`src/rtl/seg_pkg.sv`:
```
// Shared types and constants for the seven-segment scan controller.
package seg_pkg;

    localparam int unsigned NIB_W  = 4;
    localparam int unsigned SEG_W  = 7;
    localparam int unsigned IDX_W  = 3;
    localparam int unsigned DIGITS = 8;

    typedef enum logic [1:0] {
        IDLE  = 2'd0,
        BLANK = 2'd1,
        SHOW  = 2'd2
    } state_e;

    // All segments dark (active-low bus).
    localparam logic [SEG_W-1:0] SEG_OFF = 7'h7F;

    // Hex digit to {g,f,e,d,c,b,a}, active-low; index 0 is the first entry.
    localparam logic [SEG_W-1:0] SEG_LUT [16] = '{
        7'h40, 7'h79, 7'h24, 7'h30, 7'h19, 7'h12, 7'h02, 7'h78,
        7'h00, 7'h10, 7'h08, 7'h03, 7'h46, 7'h21, 7'h06, 7'h0E
    };

endpackage

```
`src/rtl/hex7seg.sv`:
```
// Combinational hex nibble to active-low seven-segment pattern with blanking.
module hex7seg
    import seg_pkg::*;
(
    input  logic [NIB_W-1:0] nib_i,
    input  logic             blank_i,
    output logic [SEG_W-1:0] seg_o
);

    // A blanked digit ignores its nibble entirely.
    assign seg_o = blank_i ? SEG_OFF : SEG_LUT[nib_i];

endmodule

```
`src/rtl/seg_scan_ctrl.sv`:
```
// Time-multiplexed 8-digit seven-segment scan controller driving a 74x138 select.
module seg_scan_ctrl
    import seg_pkg::*;
#(
    parameter int unsigned CLK_HZ    = 100000000,
    parameter int unsigned SCAN_HZ   = 1000,
    parameter int unsigned BLANK_CYC = 16
) (
    input  logic                    clk,
    input  logic                    rst_n,
    input  logic                    en,
    input  logic [NIB_W*DIGITS-1:0] data_in,
    input  logic [DIGITS-1:0]       dp_in,
    input  logic [DIGITS-1:0]       blank_in,
    output logic [IDX_W-1:0]        sel_o,
    output logic                    g1_o,
    output logic [SEG_W-1:0]        seg_o,
    output logic                    dp_o,
    output logic                    frame_done
);

    localparam int unsigned DIV   = CLK_HZ / SCAN_HZ;
    localparam int unsigned CNT_W = (DIV > 2) ? $clog2(DIV) : 1;

    localparam logic [CNT_W-1:0] CNT_LAST   = CNT_W'(DIV - 1);
    localparam logic [CNT_W-1:0] BLANK_LAST = CNT_W'(BLANK_CYC - 1);
    localparam logic [IDX_W-1:0] IDX_LAST   = IDX_W'(DIGITS - 1);

    // Dead time must exist and must leave at least one lit cycle per slot.
    if (BLANK_CYC < 1 || BLANK_CYC >= DIV) begin : g_bad_cfg
        $error("seg_scan_ctrl: BLANK_CYC must satisfy 1 <= BLANK_CYC < CLK_HZ/SCAN_HZ");
    end

    state_e                    state_q, state_d;
    logic [IDX_W-1:0]          idx_q, idx_d;
    logic [CNT_W-1:0]          cnt_q, cnt_d;
    logic                      g1_q, g1_d;
    logic [SEG_W-1:0]          seg_q, seg_d;
    logic                      dp_q, dp_d;
    logic                      fd_q, fd_d;
    logic [NIB_W*DIGITS-1:0]   snap_data_q;
    logic [DIGITS-1:0]         snap_dp_q, snap_blank_q;
    logic                      snap_ld;

    logic [IDX_W-1:0]          idx_nxt_c;
    logic                      live_c;
    logic [NIB_W-1:0]          nib_c;
    logic                      dp_bit_c, blank_bit_c;
    logic [SEG_W-1:0]          dec_seg_c;
    logic                      dec_dp_c;

    // Digit about to be shown: digit 0 from live inputs at frame start, else from snapshot.
    assign idx_nxt_c   = idx_q + IDX_W'(1);
    assign live_c      = (state_q == IDLE) || (idx_q == IDX_LAST);
    assign nib_c       = live_c ? data_in[NIB_W-1:0] : snap_data_q[{idx_nxt_c, 2'b00} +: NIB_W];
    assign dp_bit_c    = live_c ? dp_in[0]    : snap_dp_q[idx_nxt_c];
    assign blank_bit_c = live_c ? blank_in[0] : snap_blank_q[idx_nxt_c];
    assign dec_dp_c    = ~dp_bit_c | blank_bit_c;

    hex7seg u_hex7seg (
        .nib_i   (nib_c),
        .blank_i (blank_bit_c),
        .seg_o   (dec_seg_c)
    );

    // Next-state and registered-output logic for the scan sequencer.
    always_comb begin
        state_d = state_q;
        idx_d   = idx_q;
        cnt_d   = cnt_q;
        g1_d    = g1_q;
        seg_d   = seg_q;
        dp_d    = dp_q;
        fd_d    = 1'b0;
        snap_ld = 1'b0;

        if (!en) begin
            state_d = IDLE;
            idx_d   = '0;
            cnt_d   = '0;
            g1_d    = 1'b0;
            seg_d   = SEG_OFF;
            dp_d    = 1'b1;
        end else begin
            unique case (state_q)
                IDLE: begin
                    state_d = BLANK;
                    idx_d   = '0;
                    cnt_d   = '0;
                    g1_d    = 1'b0;
                    seg_d   = dec_seg_c;
                    dp_d    = dec_dp_c;
                    snap_ld = 1'b1;
                end
                BLANK: begin
                    cnt_d = cnt_q + CNT_W'(1);
                    if (cnt_q == BLANK_LAST) begin
                        state_d = SHOW;
                        g1_d    = 1'b1;
                    end
                end
                SHOW: begin
                    if (cnt_q == CNT_LAST) begin
                        state_d = BLANK;
                        cnt_d   = '0;
                        idx_d   = idx_nxt_c;
                        g1_d    = 1'b0;
                        seg_d   = dec_seg_c;
                        dp_d    = dec_dp_c;
                        if (idx_q == IDX_LAST) begin
                            fd_d    = 1'b1;
                            snap_ld = 1'b1;
                        end
                    end else begin
                        cnt_d = cnt_q + CNT_W'(1);
                    end
                end
                default: begin
                    state_d = IDLE;
                    idx_d   = '0;
                    cnt_d   = '0;
                    g1_d    = 1'b0;
                    seg_d   = SEG_OFF;
                    dp_d    = 1'b1;
                end
            endcase
        end
    end

    // State, counters and outputs.
    always_ff @(posedge clk or negedge rst_n) begin
        if (!rst_n) begin
            state_q <= IDLE;
            idx_q   <= '0;
            cnt_q   <= '0;
            g1_q    <= 1'b0;
            seg_q   <= SEG_OFF;
            dp_q    <= 1'b1;
            fd_q    <= 1'b0;
        end else begin
            state_q <= state_d;
            idx_q   <= idx_d;
            cnt_q   <= cnt_d;
            g1_q    <= g1_d;
            seg_q   <= seg_d;
            dp_q    <= dp_d;
            fd_q    <= fd_d;
        end
    end

    // Per-frame snapshot so a frame never mixes old and new digit data.
    always_ff @(posedge clk or negedge rst_n) begin
        if (!rst_n) begin
            snap_data_q  <= '0;
            snap_dp_q    <= '0;
            snap_blank_q <= '0;
        end else if (snap_ld) begin
            snap_data_q  <= data_in;
            snap_dp_q    <= dp_in;
            snap_blank_q <= blank_in;
        end
    end

    assign sel_o      = idx_q;
    assign g1_o       = g1_q;
    assign seg_o      = seg_q;
    assign dp_o       = dp_q;
    assign frame_done = fd_q;

endmodule

```
`config.mk`:
```
export PLATFORM = ihp-sg13g2
export DESIGN_NAME = seg_scan_ctrl
export DESIGN_NICKNAME = d
export VERILOG_FILES = /design/src/rtl/seg_pkg.sv /design/src/rtl/hex7seg.sv /design/src/rtl/seg_scan_ctrl.sv
export SDC_FILE = /design/constraint.sdc
export NUM_CORES = 1
export LEC_CHECK = 0
export ABC_AREA = 1
export BUFFER_PORTS_ARGS = -buffer_cell sg13g2_buf_4
export CAP_MARGIN = 20
export CORE_MARGIN = 20
export CORE_UTILIZATION = 45
export CTS_BUF_LIST = sg13g2_buf_4 sg13g2_buf_8 sg13g2_buf_16
export DETAILED_ROUTE_END_ITERATION = 10
export PLACE_DENSITY = 0.71
export SYNTH_ARGS = -nofsm -noshare
export SYNTH_HDL_FRONTEND = slang
export SYNTH_SLANG_ARGS = --single-unit
```
`constraint.sdc`:
```
create_clock -name clk -period 1.4 [get_ports clk]
set_clock_uncertainty 0.1 [all_clocks]
set_input_delay 0.28 -clock clk [delete_from_list [all_inputs] [get_ports clk]]
set_output_delay 0.28 -clock clk [all_outputs]
set_load 0.05 [all_outputs]
```
Yosys cells after proc, flatten, opt, wreduce, memory -nomap -nowiden
Memories as Yosys holds them, arrays and structs flattened.
Index checks and enable logic that the tools add are counted.
{"block": "totals", "regBits": 80, "rom_bits": 112, "in_bits": 51, "output_inout_bits": 13, "wordCells": 67, "memories": 1}
{"name": "(no name shown)", "depth": 16, "width": 7, "read_ports": 1, "rd_clocked_by_memory_dff": 0, "wr": 0, "line_no": "hex7seg.sv:11", "source": "assign seg_o = blank_i ? SEG_OFF : SEG_LUT[nib_i];"}
{"block": "op_classes", "n_addsub": 2, "magnitude_cmp": 2, "n_eq_ne": 8, "shift": 1, "n_mux": 36, "n_bitwise": 3, "reduce_logical": 4}
{"op": "two-way mux 7 bit", "count": 5}
{"op": "two-way mux 17 bit", "count": 2}
{"op": "one-hot mux 17 bit (2 select lines)", "count": 1}
{"op": "indexed part select 32 x 6 -> 4 bit", "count": 1}
{"op": "one-hot mux 7 bit (3 select lines)", "count": 1}
{"op": "adder 17 x 1 -> 17 bit, second input constant", "count": 1}
{"op": "equality test 17 bit, second input constant", "count": 1}
{"op": "equality test 17 x 4 -> 1 bit, second input constant", "count": 1}
{"op": "two-way mux 1 bit", "count": 14}
{"op": "binary-select mux 1 bit (select 3 bit)", "count": 2}
{"op": "two-way mux 2 bit", "count": 3}
{"op": "two-way mux 3 bit", "count": 2}
{"op": "!= test 3 bit, second input constant", "count": 2}
{"op": "one-hot mux 2 bit (3 select lines)", "count": 1}
{"op": "one-hot mux 3 bit (2 select lines)", "count": 1}
{"op": "greater-or-equal comparator 5 bit, second input constant", "count": 1}
{"op": "NOT 4 -> 5 bit", "count": 1}
{"op": "< comparator 3 x 4 -> 1 bit, second input constant", "count": 1}
{"op": "two-way mux 4 bit", "count": 1}
{"op": "one-hot mux 1 bit (2 select lines)", "count": 2}
{"op": "AND reduction 2 bit", "count": 2}
{"op": "adder 3 x 1 -> 3 bit, second input constant", "count": 1}
{"op": "equality test 3 bit, second input constant", "count": 1}
{"op": "one-hot mux 1 bit (3 select lines)", "count": 1}
{"op": "other kinds (7)", "count": 7}

Depth between registers and ports, before layout
Gate-level depths: netlist of the first run.
{"block": "depth", "depth_word": 11, "ltp_mapped": 16}

By module
From an unflattened synthesis of the first run, not the netlist that was laid out.
{"block": "hier_totals", "hier_cells": 375, "area_unflattened_um2": 6500.8}
{"module": "seg_scan_ctrl", "n_inst": 1, "cells_each": 329, "area_each_um2": 6123.4, "seq_area_each_um2": 3576.2}
{"module": "hex7seg", "n_inst": 1, "cells_each": 46, "area_each_um2": 377.4, "seq_area_each_um2": 0.0}

Worst setup path before layout of the first run
Ideal clock, no wire load.
{"block": "synth_timing", "path_type": "register to register", "startpoint": "register idx_q[0], in the netlist sel_o[0]", "endpoint": "register seg_q[0], in the netlist seg_o[0]", "t_arrival_ns": 1.401, "required_ns": 1.180, "setup_slack_ns": -0.220, "stages_incl_launch_ff": 13, "path_buffers": 1, "cell_sequence": "dfrbpq_1 -> inv_1 -> nor2_1 -> buf_4 -> a21oi_1 -> a21oi_1 -> nand2_1 -> o21ai_1 -> inv_1 -> o21ai_1 -> nand3_1 -> nand2_1 -> nand2_1"}
{"block": "synth_via", "elab_chain_len": 11, "elab_cells_between_ends": 16, "cone_classes": "add/sub: 1; eq/ne: 1; shift: 1; mux: 10; bitwise: 1; reduce/logical: 1; memory: 1"}
{"element": "start: declaration", "line_no": "seg_scan_ctrl.sv:35", "source": "logic [IDX_W-1:0] idx_q, idx_d;"}
{"element": "start signal: assignment", "line_no": "seg_scan_ctrl.sv:142", "source": "idx_q <= idx_d;"}
{"element": "adder 3 x 1 -> 3 bit / equality test 3 bit (equally long branches)", "line_no": "seg_scan_ctrl.sv:53, seg_scan_ctrl.sv:54"}
{"element": "indexed part select 32 x 6 -> 4 bit / logical OR 1 bit (equally long branches)", "line_no": "seg_scan_ctrl.sv:55, seg_scan_ctrl.sv:54"}
{"element": "two-way mux 4 bit", "line_no": "seg_scan_ctrl.sv:55", "source": "assign nib_c = live_c ? data_in[NIB_W-1:0] : snap_data_q[{idx_nxt_c, 2'b00} +: NIB_W];"}
{"element": "NOT 4 -> 5 bit (not written as such)", "line_no": "hex7seg.sv:11"}
{"element": "memory (16 x 7 bit)"}
{"element": "two-way mux 7 bit (not written as such) (2 in series)", "line_no": "hex7seg.sv:11"}
{"element": "two-way mux 7 bit *", "line_no": "hex7seg.sv:11"}
{"element": "two-way mux 7 bit", "line_no": "seg_scan_ctrl.sv:103", "source": "if (cnt_q == CNT_LAST) begin"}
{"element": "one-hot mux 7 bit (3 select lines) *", "line_no": "seg_scan_ctrl.sv:85", "source": "unique case (state_q)"}
{"element": "two-way mux 7 bit *", "line_no": "seg_scan_ctrl.sv:77", "source": "if (!en) begin"}
{"element": "end signal: assignment", "line_no": "seg_scan_ctrl.sv:145", "source": "seg_q <= seg_d;"}
{"element": "end: declaration", "line_no": "seg_scan_ctrl.sv:38", "source": "logic [SEG_W-1:0] seg_q, seg_d;"}
Mark *: on every way between the ends. The rest lies on a longest branch, timed or not. The select of a mux whose other input is x is not followed.
A chain may end at the register's enable or synchronous reset.

Worst setup path after layout of the first run
Ends and elaborated chain as after synthesis.

==> results of run 1 <==
==> synthesized netlist by cell type, types with 4 or more instances <==
cell / number / area (µm²)
a21oi_1: 20 / 181
dfrbpq_1: 73 / 3580
inv_1: 50 / 272
o21ai_1: 24 / 218
nor2_1: 33 / 240
nand3_1: 16 / 145
nor2b_1: 5 / 45.4
nor3_1: 17 / 154
nand4_1: 6 / 65.3
nand2_1: 49 / 356
buf_1: 4 / 29.0
a22oi_1: 9 / 97.6
mux2_1: 36 / 653
buf_2: 5 / 45.4
==> power by group through the flow <==
stage | Clock, W | Combinational (W) | Sequential, W
floorplan | 0 | 0.000463 | 0.00330
global placement | 0 | 0.000769 | 0.00333
detailed placement | 0 | 0.000784 | 0.00333
CTS | 0.00254 | 0.000951 | 0.00331
global route | 0.00263 | 0.00114 | 0.00334
finish | 0.00252 | 0.00106 | 0.00332
==> cells by family (layout without fill, tap and decap cells) <==
kind of cell / after synthesis / after routing / share of synthesized area, %
AND/OR/NAND/NOR: 143 / 143 / 19.1
multiplexers: 36 / 36 / 10.2
AO/OA/AOI/OAI: 57 / 57 / 8.61
flip-flops: 73 / 73 / 55.9
buffers and inverters: 62 / 317 / 6.23
==> timing repair <==
action,4_1_cts,5_1_grt
setup buffers,21,14
hold buffers,42,0
setup endpoints to repair,60,63
pin swaps,17,22
hold endpoints to repair,42,0
resized for setup,45,65
==> worst max path at each step <==
stage | slack (ps) | to | start | cells after the start
final | -110 | seg_o[0]$_DFFE_PN1P_ | sel_o[0]$_DFFE_PN0P_ | 12
after global routing | -250 | cnt_q[15]$_DFF_PN0_ | cnt_q[1]$_DFF_PN0_ | 9
after CTS | -110 | snap_data_q[9]$_DFFE_PN0P_ | cnt_q[13]$_DFF_PN0_ | 9
after detailed placement | -190 | seg_o[0]$_DFFE_PN1P_ | sel_o[0]$_DFFE_PN0P_ | 14
after global placement | -150 | seg_o[0]$_DFFE_PN1P_ | sel_o[0]$_DFFE_PN0P_ | 14
after floorplan | -70 | seg_o[0]$_DFFE_PN1P_ | sel_o[1]$_DFFE_PN0P_ | 11
==> state kept, by name, indices dropped and copies added (netlist names) <==
register	flops
seg_o	7
snap_data_q	28
cnt_q	17
snap_dp_q	7
dp_o	1
frame_done	1
sel_o	3
snap_blank_q	7
state_q	2
==> worst register-to-register path: cells and delay by family, from the launching register on <==
family	cells	stage delay (ps)
AND/OR/NAND/NOR	5	440
buffers and inverters	3	300
AO/OA/AOI/OAI	4	330
flip-flops	1	230
==> final cells by class <==
cell class,instances,area share (%)
flip-flops and latches,73,34.2
repair buffers,236,29.7
multi-input cells,236,25.2
clock buffers,17,7.05
inverters,50,3.09
clock inverters,14,0.726
==> per-layer routing <==
metal	global-route usage, %	share of wire (%)	up-vias	routed length [µm]
Metal2	21.6	56	1569	8800
Metal3	11.7	40	87	6210
Metal4	0.356	3.7	0	571
Metal1	-	-	1806	-
Metal5	0	0	-	0
==> through the flow <==
| stage | instance area, µm² | hold slack [ps] |
|---|---|---|
| floorplan | 6420 | 158 |
| global placement | 8100 | 184 |
| detailed placement | 8100 | 184 |
| CTS | 10000 | 5.30 |
| global route | 10500 | 14.7 |
| finish | 10500 | 12.8 |
==> out/results.tsv, run 1 <==
stage	metric	value	unit
sta	fin_setup_tns	-3960	ps
clock_tree	cts_tree	done	
global_route	grt_overflow_total	0	
place	dpl.hpwl	10200	µm
synth	synth_area	6400	µm²
setup_path	crit_buf_inv	3	
cells_and_area	fin_nets	665	
sta	fmax	660	MHz
global_route	grt_max_degree	17	
status	status	complete, but fails checks	
clock_tree	clockBufferDepth	2	
setup_path	critPathCaptureType	flop	
clock_tree	clockRootBuffer	buf_4	
worst_hold_path	holdPathStages	4	
setup_path	cp_slowest_cell	dfrbpq_2	
setup_path	critPathMaxStageDelay	230	ps
setup_path	crit_arrival	1760	ps
power	cellLeakagePower	310	nW
setup_path	r2r_start	sel_o[0]$_DFFE_PN0P_	
cells_and_area	regArea	3590	µm²
cells_and_area	fillers	487	
floorplan	die-area	25400	µm²
floorplan	die_h	159	µm
clock_tree	clkLatencyLatePin	460	ps
routing	postRouteAntennaNets	0	
clock_tree	cts_sinks	73	
flow_run	maxCapViolations	0	
sta	relSlewSlack	86.9	%
routing	routed_wl	15600	µm
clock_tree	h-tree-depth	4	
sta	worst_slew_pin_slew	328	ps
sta	min_period	1510	ps
power	p_comb_share	15.4	%
floorplan	initial_core_util	47.4	%
floorplan	row_count	30	
floorplan	coreArea	13500	µm²
global_route	antenna_found_initial	0	
cells_and_area	final_cell_count_no_fill	626	
synth	seq_area_frac_synth	55.9	%
power	p_total	0.00690	W
sta	post-route-period-util	108	%
synth	synthCells	371	
routing	dr.pass1.iters	4	
synth	ys_seq_elements	73	
power	clock_power_share	36.5	%
place	placed_cells	522	
status	violations	fanout limit, setup timing	
cells_and_area	final_cell_mix	buf_1 (91), dfrbpq_1 (67), buf_4 (64), inv_1 (49), dlygate4sd3_1 (42)	
place	dp_slack	-193	ps
setup_path	cp_top_family	simple AND/OR/NAND/NOR gates	
global_route	grt_first_pass_wirelength	23500	µm
sta	drv_slew	0	
sta	drv_fanout	1	
sta	final_hold_viol_count	0	
worst_hold_path	hold_start	dp_in[0]	
power	power_frac_seq	48.1	%
routing	via_per_inst	5.53	
routing	drtIter0Drc	207	
setup_path	crit_path_cell_trace	a21oi_2, buf_8, a21oi_2, nand4_1, nand2_1, o21ai_1, buf_2, buf_1, o21ai_1, nand3_1, nand2_1, nand2_1	
cells_and_area	layout_commonest_cell	buf_1	
power	internal_power	0.00558	W
cells_and_area	antenna_cells	0	
place	routabilityCongestion	0.528	
clock_tree	numCtsBuffers	17	
worst_hold_path	hold_path_class	input port to flop	
synth	yosys.cell_types.count	29	
setup_path	cp-start-kind	flop	
setup_path	worstReg2RegEnd	seg_o[0]$_DFFE_PN1P_	
sta	rsz0062_at_grt	true	
routing	vias	3462	
floorplan	n_tap_cell	0	
worst_hold_path	min_to	dp_o$_DFFE_PN1P_	
power	switching_share	19.2	%
global_route	grt_pass1_vias	3569	
setup_path	worstPathRequired	1640	ps
power	power_density	657	nW/µm²
floorplan	pin_count	64	
cells_and_area	drive_gt1_share	32.1	%
synth	synth_nets	422	
setup_path	worstSetupPathType	flop to flop	
sta	layout_setup_ws	-115	ps
setup_path	crit_fanout	5	
place	portBuffers	63	
cells_and_area	post-route-util	77.7	%
synth	ys_warn_count	1	
synth	ys.flop_type	dfrbpq_1	
setup_path	r2r_slack	-110	ps
routing	drc_errors	0	
power	switching_power	0.00132	W
power	peakVddDrop	15.6	mV
sta	setup_viol_count_final	53	
global_route	grt_usage	8.09	%
routing	post_drt_wl_per_cell	24.9	µm
setup_path	path_common_cell	nand2_1	
floorplan	chipWidth	159	µm
synth	syn_avg_cell_area	17.3	µm²
cells_and_area	multi_input_area	2650	µm²
setup_path	r2r_cells	12	
cells_and_area	area_growth	63.9	%
clock_tree	clk_pin_slew	40	ps
(Power assumes the default switching activity.)
==> run 2, diff against run 1 <==
- ABC_AREA: 1 -> not set
- PLACE_DENSITY: 0.71 -> 0.7
==> run 2 against run 1 <==
  * The flow still finishes with violations (fanout limit, setup timing)
  * Cell count shrank 2.7%
  * Area after synthesis grew 4.4%
  * Routed wire length shrank 0.67%
  * Register-to-register slack lost 40 ps
  * First-iteration DRC count grew 17%
  * Fmax shrank 2.3%
  * Synthesized cell count shrank 3.5%
  * Via count grew 1.2%
  * Sequential power shrank 6.3%
  * Non-clock buffer count grew 3
  * Critical endpoint is now seg_o[3]$_DFFE_PN1P_
  * Largest cell class unchanged
==> out/results.tsv, run 2 <==
stage	metric	value	unit	change
global_route	antenna_found_initial	0		unchanged
floorplan	chipWidth	162	µm	+1.6%
place	dp_slack	-111	ps	+82.1 ps
cells_and_area	drive_gt1_share	26.9	%	-5.2 points
routing	postRouteAntennaNets	0		unchanged
floorplan	die-area	26200	µm²	+3.3%
place	routabilityCongestion	0.520		-1.5%
routing	drc_errors	0		unchanged
cells_and_area	final_cell_mix	buf_1 (86), buf_4 (68), dfrbpq_1 (67), mux2_1 (48), dlygate4sd3_1 (45)		
global_route	grt_overflow_total	0		unchanged
floorplan	n_tap_cell	0		unchanged
cells_and_area	largest_register_ffs	28		unchanged
synth	synth_area	6690	µm²	+4.4%
setup_path	crit_fanout	8		+3
floorplan	row_count	31		+3.3%
routing	routed_wl	15500	µm	-0.67%
setup_path	cp-start-kind	flop		
setup_path	worstPathRequired	1640	ps	about the same
power	p_total	0.00631	W	-8.5%
power	power_density	590	nW/µm²	-10%
cells_and_area	area_growth	59.8	%	
clock_tree	h-tree-depth	4		unchanged
clock_tree	cts_tree	done		
sta	fin_setup_tns	-3980	ps	-17.8 ps
sta	setup_viol_count_final	54		+1.9%
cells_and_area	fin_nets	650		-2.3%
synth	synthCells	358		-3.5%
global_route	grt_pass1_vias	3594		+0.70%
clock_tree	clkLatencyLatePin	460	ps	about the same
setup_path	path_common_cell	o21ai_1		
routing	via_per_inst	5.75		+4.0%
setup_path	crit_path_cell_trace	buf_8, inv_2, buf_2, nor3_1, o21ai_1, a21o_2, buf_1, nor4_2, or4_1, o21ai_1		
cells_and_area	regMostFlops	snap_data_q		
cells_and_area	multi_input_area	3020	µm²	+14%
setup_path	worstSetupPathType	flop to flop		
synth	syn_avg_cell_area	18.7	µm²	+8.2%
global_route	grt_max_degree	17		unchanged
cells_and_area	largestRegisters	snap_data_q: 28 flops, cnt_q: 17 flops		
cells_and_area	regArea	3590	µm²	unchanged
sta	fmax	645	MHz	-2.3%
synth	netlist.area_leader.share	53.5	%	-2.4 points
status	violations	fanout limit, setup timing		
setup_path	critPathCaptureType	flop		
synth	synth_nets	409		-3.1%
synth	synth_area_leaders	dfrbpq_1 (53%), mux2_1 (13%), o21ai_1 (4.1%)		
cells_and_area	antenna_cells	0		unchanged
cells_and_area	layout_commonest_cell	buf_1		
sta	drv_fanout	1		unchanged
synth	seq_area_frac_synth	53.5	%	-2.4 points
place	dpl.hpwl	10400	µm	+2.0%
routing	post_drt_wl_per_cell	25.4	µm	+2.1%
routing	vias	3503		+1.2%
sta	worst_slew_pin_slew	333	ps	+5.28 ps
routing	dr.pass1.iters	4		unchanged
sta	relSlewSlack	86.7	%	-0.21 points
synth	synth_top_cell_by_area	dfrbpq_1		
clock_tree	clockRootBuffer	buf_4		
place	placed_cells	510		-2.3%
floorplan	die_h	162	µm	+1.6%
setup_path	cp_slowest_cell	dfrbpq_2		
floorplan	pin_count	64		unchanged
synth	yosysMostFrequentCell	dfrbpq_1		
floorplan	coreArea	14200	µm²	+5.4%
sta	post-route-period-util	111	%	+2.5 points
global_route	grt_first_pass_wirelength	23200	µm	-1.2%
place	portBuffers	63		unchanged
clock_tree	cts_sinks	73		unchanged
sta	final_hold_viol_count	0		unchanged
synth	ys_seq_elements	73		unchanged
sta	rsz0062_at_grt	true		
power	cellLeakagePower	343	nW	+11%
sta	min_period	1550	ps	+35.1 ps
clock_tree	clockBufferDepth	2		unchanged
synth	ys_warn_count	1		unchanged
synth	ys.flop_type	dfrbpq_1		
status	status	complete, but fails checks		
clock_tree	clk_pin_slew	40	ps	about the same
global_route	grt_usage	7.91	%	-0.19 points
setup_path	critPathMaxStageDelay	220	ps	about the same
sta	drv_slew	0		unchanged
sta	layout_setup_ws	-150	ps	-35.1 ps
power	peakVddDrop	8.67	mV	-45%
setup_path	crit_arrival	1790	ps	+30 ps
cells_and_area	fillers	534		+9.7%
synth	yosys.cell_types.count	30		+3.4%
floorplan	initial_core_util	47.0	%	-0.44 points
clock_tree	numCtsBuffers	17		unchanged
synth	synth_commonest_cells	dfrbpq_1 (73), mux2_1 (48), o21ai_1 (30)		
worst_hold_path	hold_path_class	input port to flop		
cells_and_area	final_cell_count_no_fill	609		-2.7%
flow_run	maxCapViolations	0		unchanged
routing	drtIter0Drc	242		+17%
==> run 2: cell count changes in the layout (fill, tap and decap cells not counted), sizes merged, moves of 7 or more <==
cell | before | now
inv | 64 | 27
a21o | 2 | 9
nor3 | 20 | 12
xor2 | 0 | 9
nand2 | 52 | 27
xnor2 | 0 | 8
and2 | 1 | 13
mux2 | 36 | 48
nand3 | 16 | 4
==> run 2: worst paths after layout <==
kind	startpoint	cells after the start	to	slack (ps)
max in group asynchronous	rst_n	4	cnt_q[15]$_DFF_PN0_	510
worst max-delay path	sel_o[1]$_DFFE_PN0P_	10	seg_o[3]$_DFFE_PN1P_	-150
worst min register to register	seg_o[2]$_DFFE_PN1P_	2	seg_o[2]$_DFFE_PN1P_	180
min in group asynchronous	rst_n	2	snap_data_q[31]$_DFFE_PN0P_	310
worst max register to register	sel_o[1]$_DFFE_PN0P_	10	seg_o[3]$_DFFE_PN1P_	-150
worst min-delay path	blank_in[0]	5	dp_o$_DFFE_PN1P_	80
==> run 2: cell families after synthesis <==
kind of cell | after synthesis | synth area share (%)
buf+inv | 32 | 3.64
simple gates | 123 | 16.3
compound gates | 65 | 9.87
flops | 73 | 53.5
xor+xnor | 17 | 3.69
mux | 48 | 13.0
==> run 2: worst max-delay path: cells and delay by family (launching register included) <==
kind,cells,cell delay [ps]
simple gates,3,430
compound gates,3,350
buf+inv,4,340
flops,1,220
==> run 2: through the flow <==
step,hold slack [ps],area [µm²],utilization [%]
4_1_cts,65.8,10400,73.2
3_3_place_gp,174,8500,59.7
3_5_place_dp,175,8500,59.7
5_1_grt,78.9,10700,75.1
2_1_floorplan,159,6810,-
6_report,84.1,10700,75.1
==> run 2: what timing repair did <==
action,CTS,global route
endpoints found under the hold margin,47,0
hold buffers,45,0
gates resized for setup,31,23
setup buffers,7,20
pin swaps,16,37
gates cloned,0,0
setup endpoints to repair,52,61
==> run 2: final cells by class <==
class | count | area share (%)
Clock inverter | 12 | 0.611
Multi-Input combinational cell | 253 | 28.3
Inverter | 15 | 0.832
Clock buffer | 17 | 6.93
Timing Repair Buffer | 239 | 29.8
Sequential cell | 73 | 33.6
==> run 2: report_power, final <==
group / switching (W) / internal (W)
clock: 0.000742 / 0.00177
sequential: 0.0000765 / 0.00303
combinational: 0.000269 / 0.000421
==> run 2: routing by layer <==
metal,global-route usage (%),vias up,wire [µm]
Metal1,-,1815,-
Metal5,0,-,0
Metal3,11.7,88,6400
Metal2,20.7,1600,8510
Metal4,0.313,0,560
==> run 3, diff against run 2 <==
- SYNTH_HIERARCHICAL: not set -> 1
==> run 3 against run 2 <==
  * The flow still finishes with violations (fanout limit, setup timing)
  * Cell area rose by 2.0%
  * Routed wire length increased by 0.36%
  * Sequential power increased by 6%
  * Combinational power rose by 86%
  * First-iteration DRC count decreased by 38%
  * Cell count is 3.3% higher
  * Register-to-register slack lost 120 ps
  * Via count rose by 0.91%
  * Power up 12%
  * Clock power is essentially flat
  * Die area up 2.9%
  * Hold slack got worse by 36 ps
  * Critical path type unchanged
  * Critical endpoint unchanged
  * Largest cell class unchanged
==> out/results.tsv, run 3 <==
stage	metric	value	unit	change
setup_path	worstSetupPathType	flop to flop		
cells_and_area	largestRegisters	snap_data_q: 28 flops, cnt_q: 17 flops		
synth	syn_avg_cell_area	18.8	µm²	+0.73%
place	routabilityCongestion	0.518		-0.38%
clock_tree	cts_sinks	73		unchanged
cells_and_area	fin_area	10900	µm²	+2.0%
power	switching_power	0.00135	W	+24%
synth	synth_top_cell_by_area	dfrbpq_1		
clock_tree	clockRootBuffer	buf_4		
sta	hold_slack	48.5	ps	-35.6 ps
clock_tree	clk_pin_slew	40	ps	about the same
synth	netlist.area_leader.share	51.5	%	-2.0 points
status	violations	fanout limit, setup timing		
global_route	grt_overflow_total	0		unchanged
power	internal_power	0.00574	W	+10%
floorplan	die_h	164	µm	+1.4%
global_route	grt_first_pass_wirelength	23400	µm	+0.59%
sta	layout_setup_ws	-274	ps	-124 ps
floorplan	row_count	32		+3.2%
clock_tree	cts_tree	done		
sta	fin_setup_tns	-2800	ps	+1170 ps
setup_path	crit_fanout	8		unchanged
clock_tree	clockBufferDepth	2		unchanged
floorplan	n_tap_cell	0		unchanged
clock_tree	numCtsBuffers	17		unchanged
power	power_frac_seq	46.5	%	-2.7 points
floorplan	chipWidth	164	µm	+1.4%
cells_and_area	final_cell_count_no_fill	629		+3.3%
setup_path	cp_slowest_cell	dfrbpq_2		
synth	yosys.cell_types.count	32		+6.7%
routing	routed_wl	15500	µm	+0.36%
synth	seq_area_frac_synth	51.5	%	-2.0 points
routing	postRouteAntennaNets	0		unchanged
sta	worst_slew_pin_slew	328	ps	-4.93 ps
sta	post-route-period-util	120	%	+8.9 points
setup_path	critPathMaxStageDelay	250	ps	+30 ps
power	p_comb_share	18.1	%	+7.2 points
synth	synth_nets	420		+2.7%
global_route	grt_pass1_vias	3559		-0.97%
routing	drc_errors	0		unchanged
cells_and_area	area_growth	56.9	%	
clock_tree	clkLatencyLatePin	460	ps	about the same
place	place_area	8500	µm²	about the same
synth	synthCells	369		+3.1%
place	dpl.hpwl	10600	µm	+1.7%
synth	ys_seq_elements	73		unchanged
synth	synth_area_leaders	dfrbpq_1 (52%), mux2_1 (14%), o21ai_1 (4.3%)		
power	clock_power_share	35.4	%	-4.4 points
sta	rsz0062_at_grt	true		
sta	fmax	597	MHz	-7.4%
sta	relSlewSlack	86.9	%	+0.20 points
sta	min_period	1670	ps	+124 ps
routing	vias	3535		+0.91%
setup_path	critPathCaptureType	flop		
global_route	antenna_found_initial	0		unchanged
setup_path	r2r_slack	-270	ps	-120 ps
routing	wl_metal4	537	µm	-4.1%
global_route	grt_usage	7.73	%	-0.17 points
routing	dr.pass1.iters	4		unchanged
setup_path	crit_path_cell_trace	mux2_1, or2_1, a21oi_2, a221oi_1, mux2_2, buf_1, nand2b_1, mux2_1, a21oi_1, nand2b_1, o21ai_1		
status	status	complete, but fails checks		
routing	wl_metal2	8380	µm	-1.5%
synth	synth_commonest_cells	dfrbpq_1 (73), mux2_1 (54), nor2_1 (34)		
routing	post_drt_wl_per_cell	24.7	µm	-2.8%
power	power_density	651	nW/µm²	+10%
cells_and_area	final_cell_mix	buf_1 (103), dfrbpq_1 (70), buf_4 (66), mux2_1 (51), dlygate4sd3_1 (44)		
sta	final_hold_viol_count	0		unchanged
clock_tree	h-tree-depth	4		unchanged
setup_path	cp-start-kind	flop		
global_route	grt_max_degree	17		unchanged
sta	setup_viol_count_final	50		-7.4%
place	portBuffers	63		unchanged
cells_and_area	fin_nets	667		+2.6%
power	cellLeakagePower	376	nW	+9.5%
synth	ys_warn_count	4		+3
setup_path	crit_arrival	1910	ps	+120 ps
floorplan	pin_count	64		unchanged
place	placed_cells	522		+2.4%
routing	drtIter0Drc	150		-38%
power	peakVddDrop	7.71	mV	-11%
power	switching_share	19.0	%	+1.8 points
sta	drv_fanout	1		unchanged
cells_and_area	layout_commonest_cell	buf_1		
synth	ys.flop_type	dfrbpq_1		
floorplan	die-area	27000	µm²	+2.9%
setup_path	worstPathRequired	1640	ps	about the same
routing	via_per_inst	5.62		-2.3%
cells_and_area	regMostFlops	snap_data_q		
cells_and_area	drive_gt1_share	25.6	%	-1.3 points
cells_and_area	largest_register_ffs	28		unchanged
flow_run	maxCapViolations	0		unchanged
cells_and_area	antenna_cells	0		unchanged
floorplan	initial_core_util	46.4	%	-0.64 points
routing	route.metal3.wl	6610	µm	+3.3%
synth	yosysMostFrequentCell	dfrbpq_1		
worst_hold_path	hold_path_class	input port to flop		
sta	drv_slew	0		unchanged
synth	synth_area	6940	µm²	+3.8%
floorplan	coreArea	15000	µm²	+5.3%
-- run 3: cell types whose count changed after synthesis, sizes merged, moves of 4 or more --
cell	previous run	this run
buf	17	21
inv	15	21
and2	13	5
nand2b	4	17
nor2	29	36
nand2	27	12
nand3b	0	4
xor2	9	5
a21o	9	2
mux2	48	57
a21oi	18	14
-- run 3: power groups by stage --
| stage | clock network (W) | logic, W | registers (W) |
|---|---|---|---|
| after floorplan | 0 | 0.000653 | 0.00329 |
| after global placement | 0 | 0.000950 | 0.00333 |
| after detailed placement | 0 | 0.000972 | 0.00333 |
| after CTS | 0.00254 | 0.00111 | 0.00330 |
| after global routing | 0.00265 | 0.00137 | 0.00333 |
| final | 0.00251 | 0.00128 | 0.00330 |
-- run 3: area by class of cell --
cell class                      instances  area, µm²
Fill cell                             597       4080
Sequential cell                        73       3580
Clock buffer                           17        740
Multi-Input combinational cell        254       3120
Clock inverter                         15       81.6
Inverter                               21        118
Timing Repair Buffer                  249       3250
-- run 3: cells by family after synthesis --
logic type / synth area share (%)
compound gates: 8.23
flops: 51.5
buf+inv: 5.72
simple gates: 16.2
xor+xnor: 3.34
mux: 15.0
-- run 3: critical path: cells and delay by family (launching register included) --
family / cells / cell delay [ps]
buffers and inverters: 1 / 100
multiplexers: 3 / 560
AND/OR/NAND/NOR: 3 / 330
AO/OA/AOI/OAI: 4 / 240
flip-flops: 1 / 250
-- run 3: final timing paths --
path / cells after the start / from / to
worst max-delay path: 11 / sel_o[1]$_DFFE_PN0P_ / seg_o[3]$_DFFE_PN1P_
worst min-delay path: 4 / blank_in[0] / dp_o$_DFFE_PN1P_
worst max register to register: 11 / sel_o[1]$_DFFE_PN0P_ / seg_o[3]$_DFFE_PN1P_
worst min register to register: 2 / seg_o[0]$_DFFE_PN1P_ / seg_o[0]$_DFFE_PN1P_
max in group asynchronous: 4 / rst_n / seg_o[4]$_DFFE_PN1P_
min in group asynchronous: 2 / rst_n / snap_data_q[16]$_DFFE_PN0P_
-- run 3: stage by stage --
stage / utilization (%) / total power (W) / setup WS (ps)
4_1_cts: 68.6 / 0.00695 / -204
6_report: 72.7 / 0.00710 / -274
2_1_floorplan: - / 0.00395 / -194
3_3_place_gp: 56.8 / 0.00428 / -238
3_5_place_dp: 56.8 / 0.00430 / -251
5_1_grt: 72.7 / 0.00735 / -344
-- run 3: timing repair --
action                                  CTS  global route
setup buffers                            13            18
hold buffers                             44             0
resized for setup                        28            54
endpoints found under the hold margin    44             0
pin swaps                                18            15
endpoints found under the setup margin   54            63
-- run 3: routing by layer --
layer   track usage, %  vias up  share of wire (%)
Metal1               -     1847                  -
Metal2            20.0     1592                 54
Metal3            11.9       96                 43
Metal4               0        0                3.5
Metal5               0        -                  0
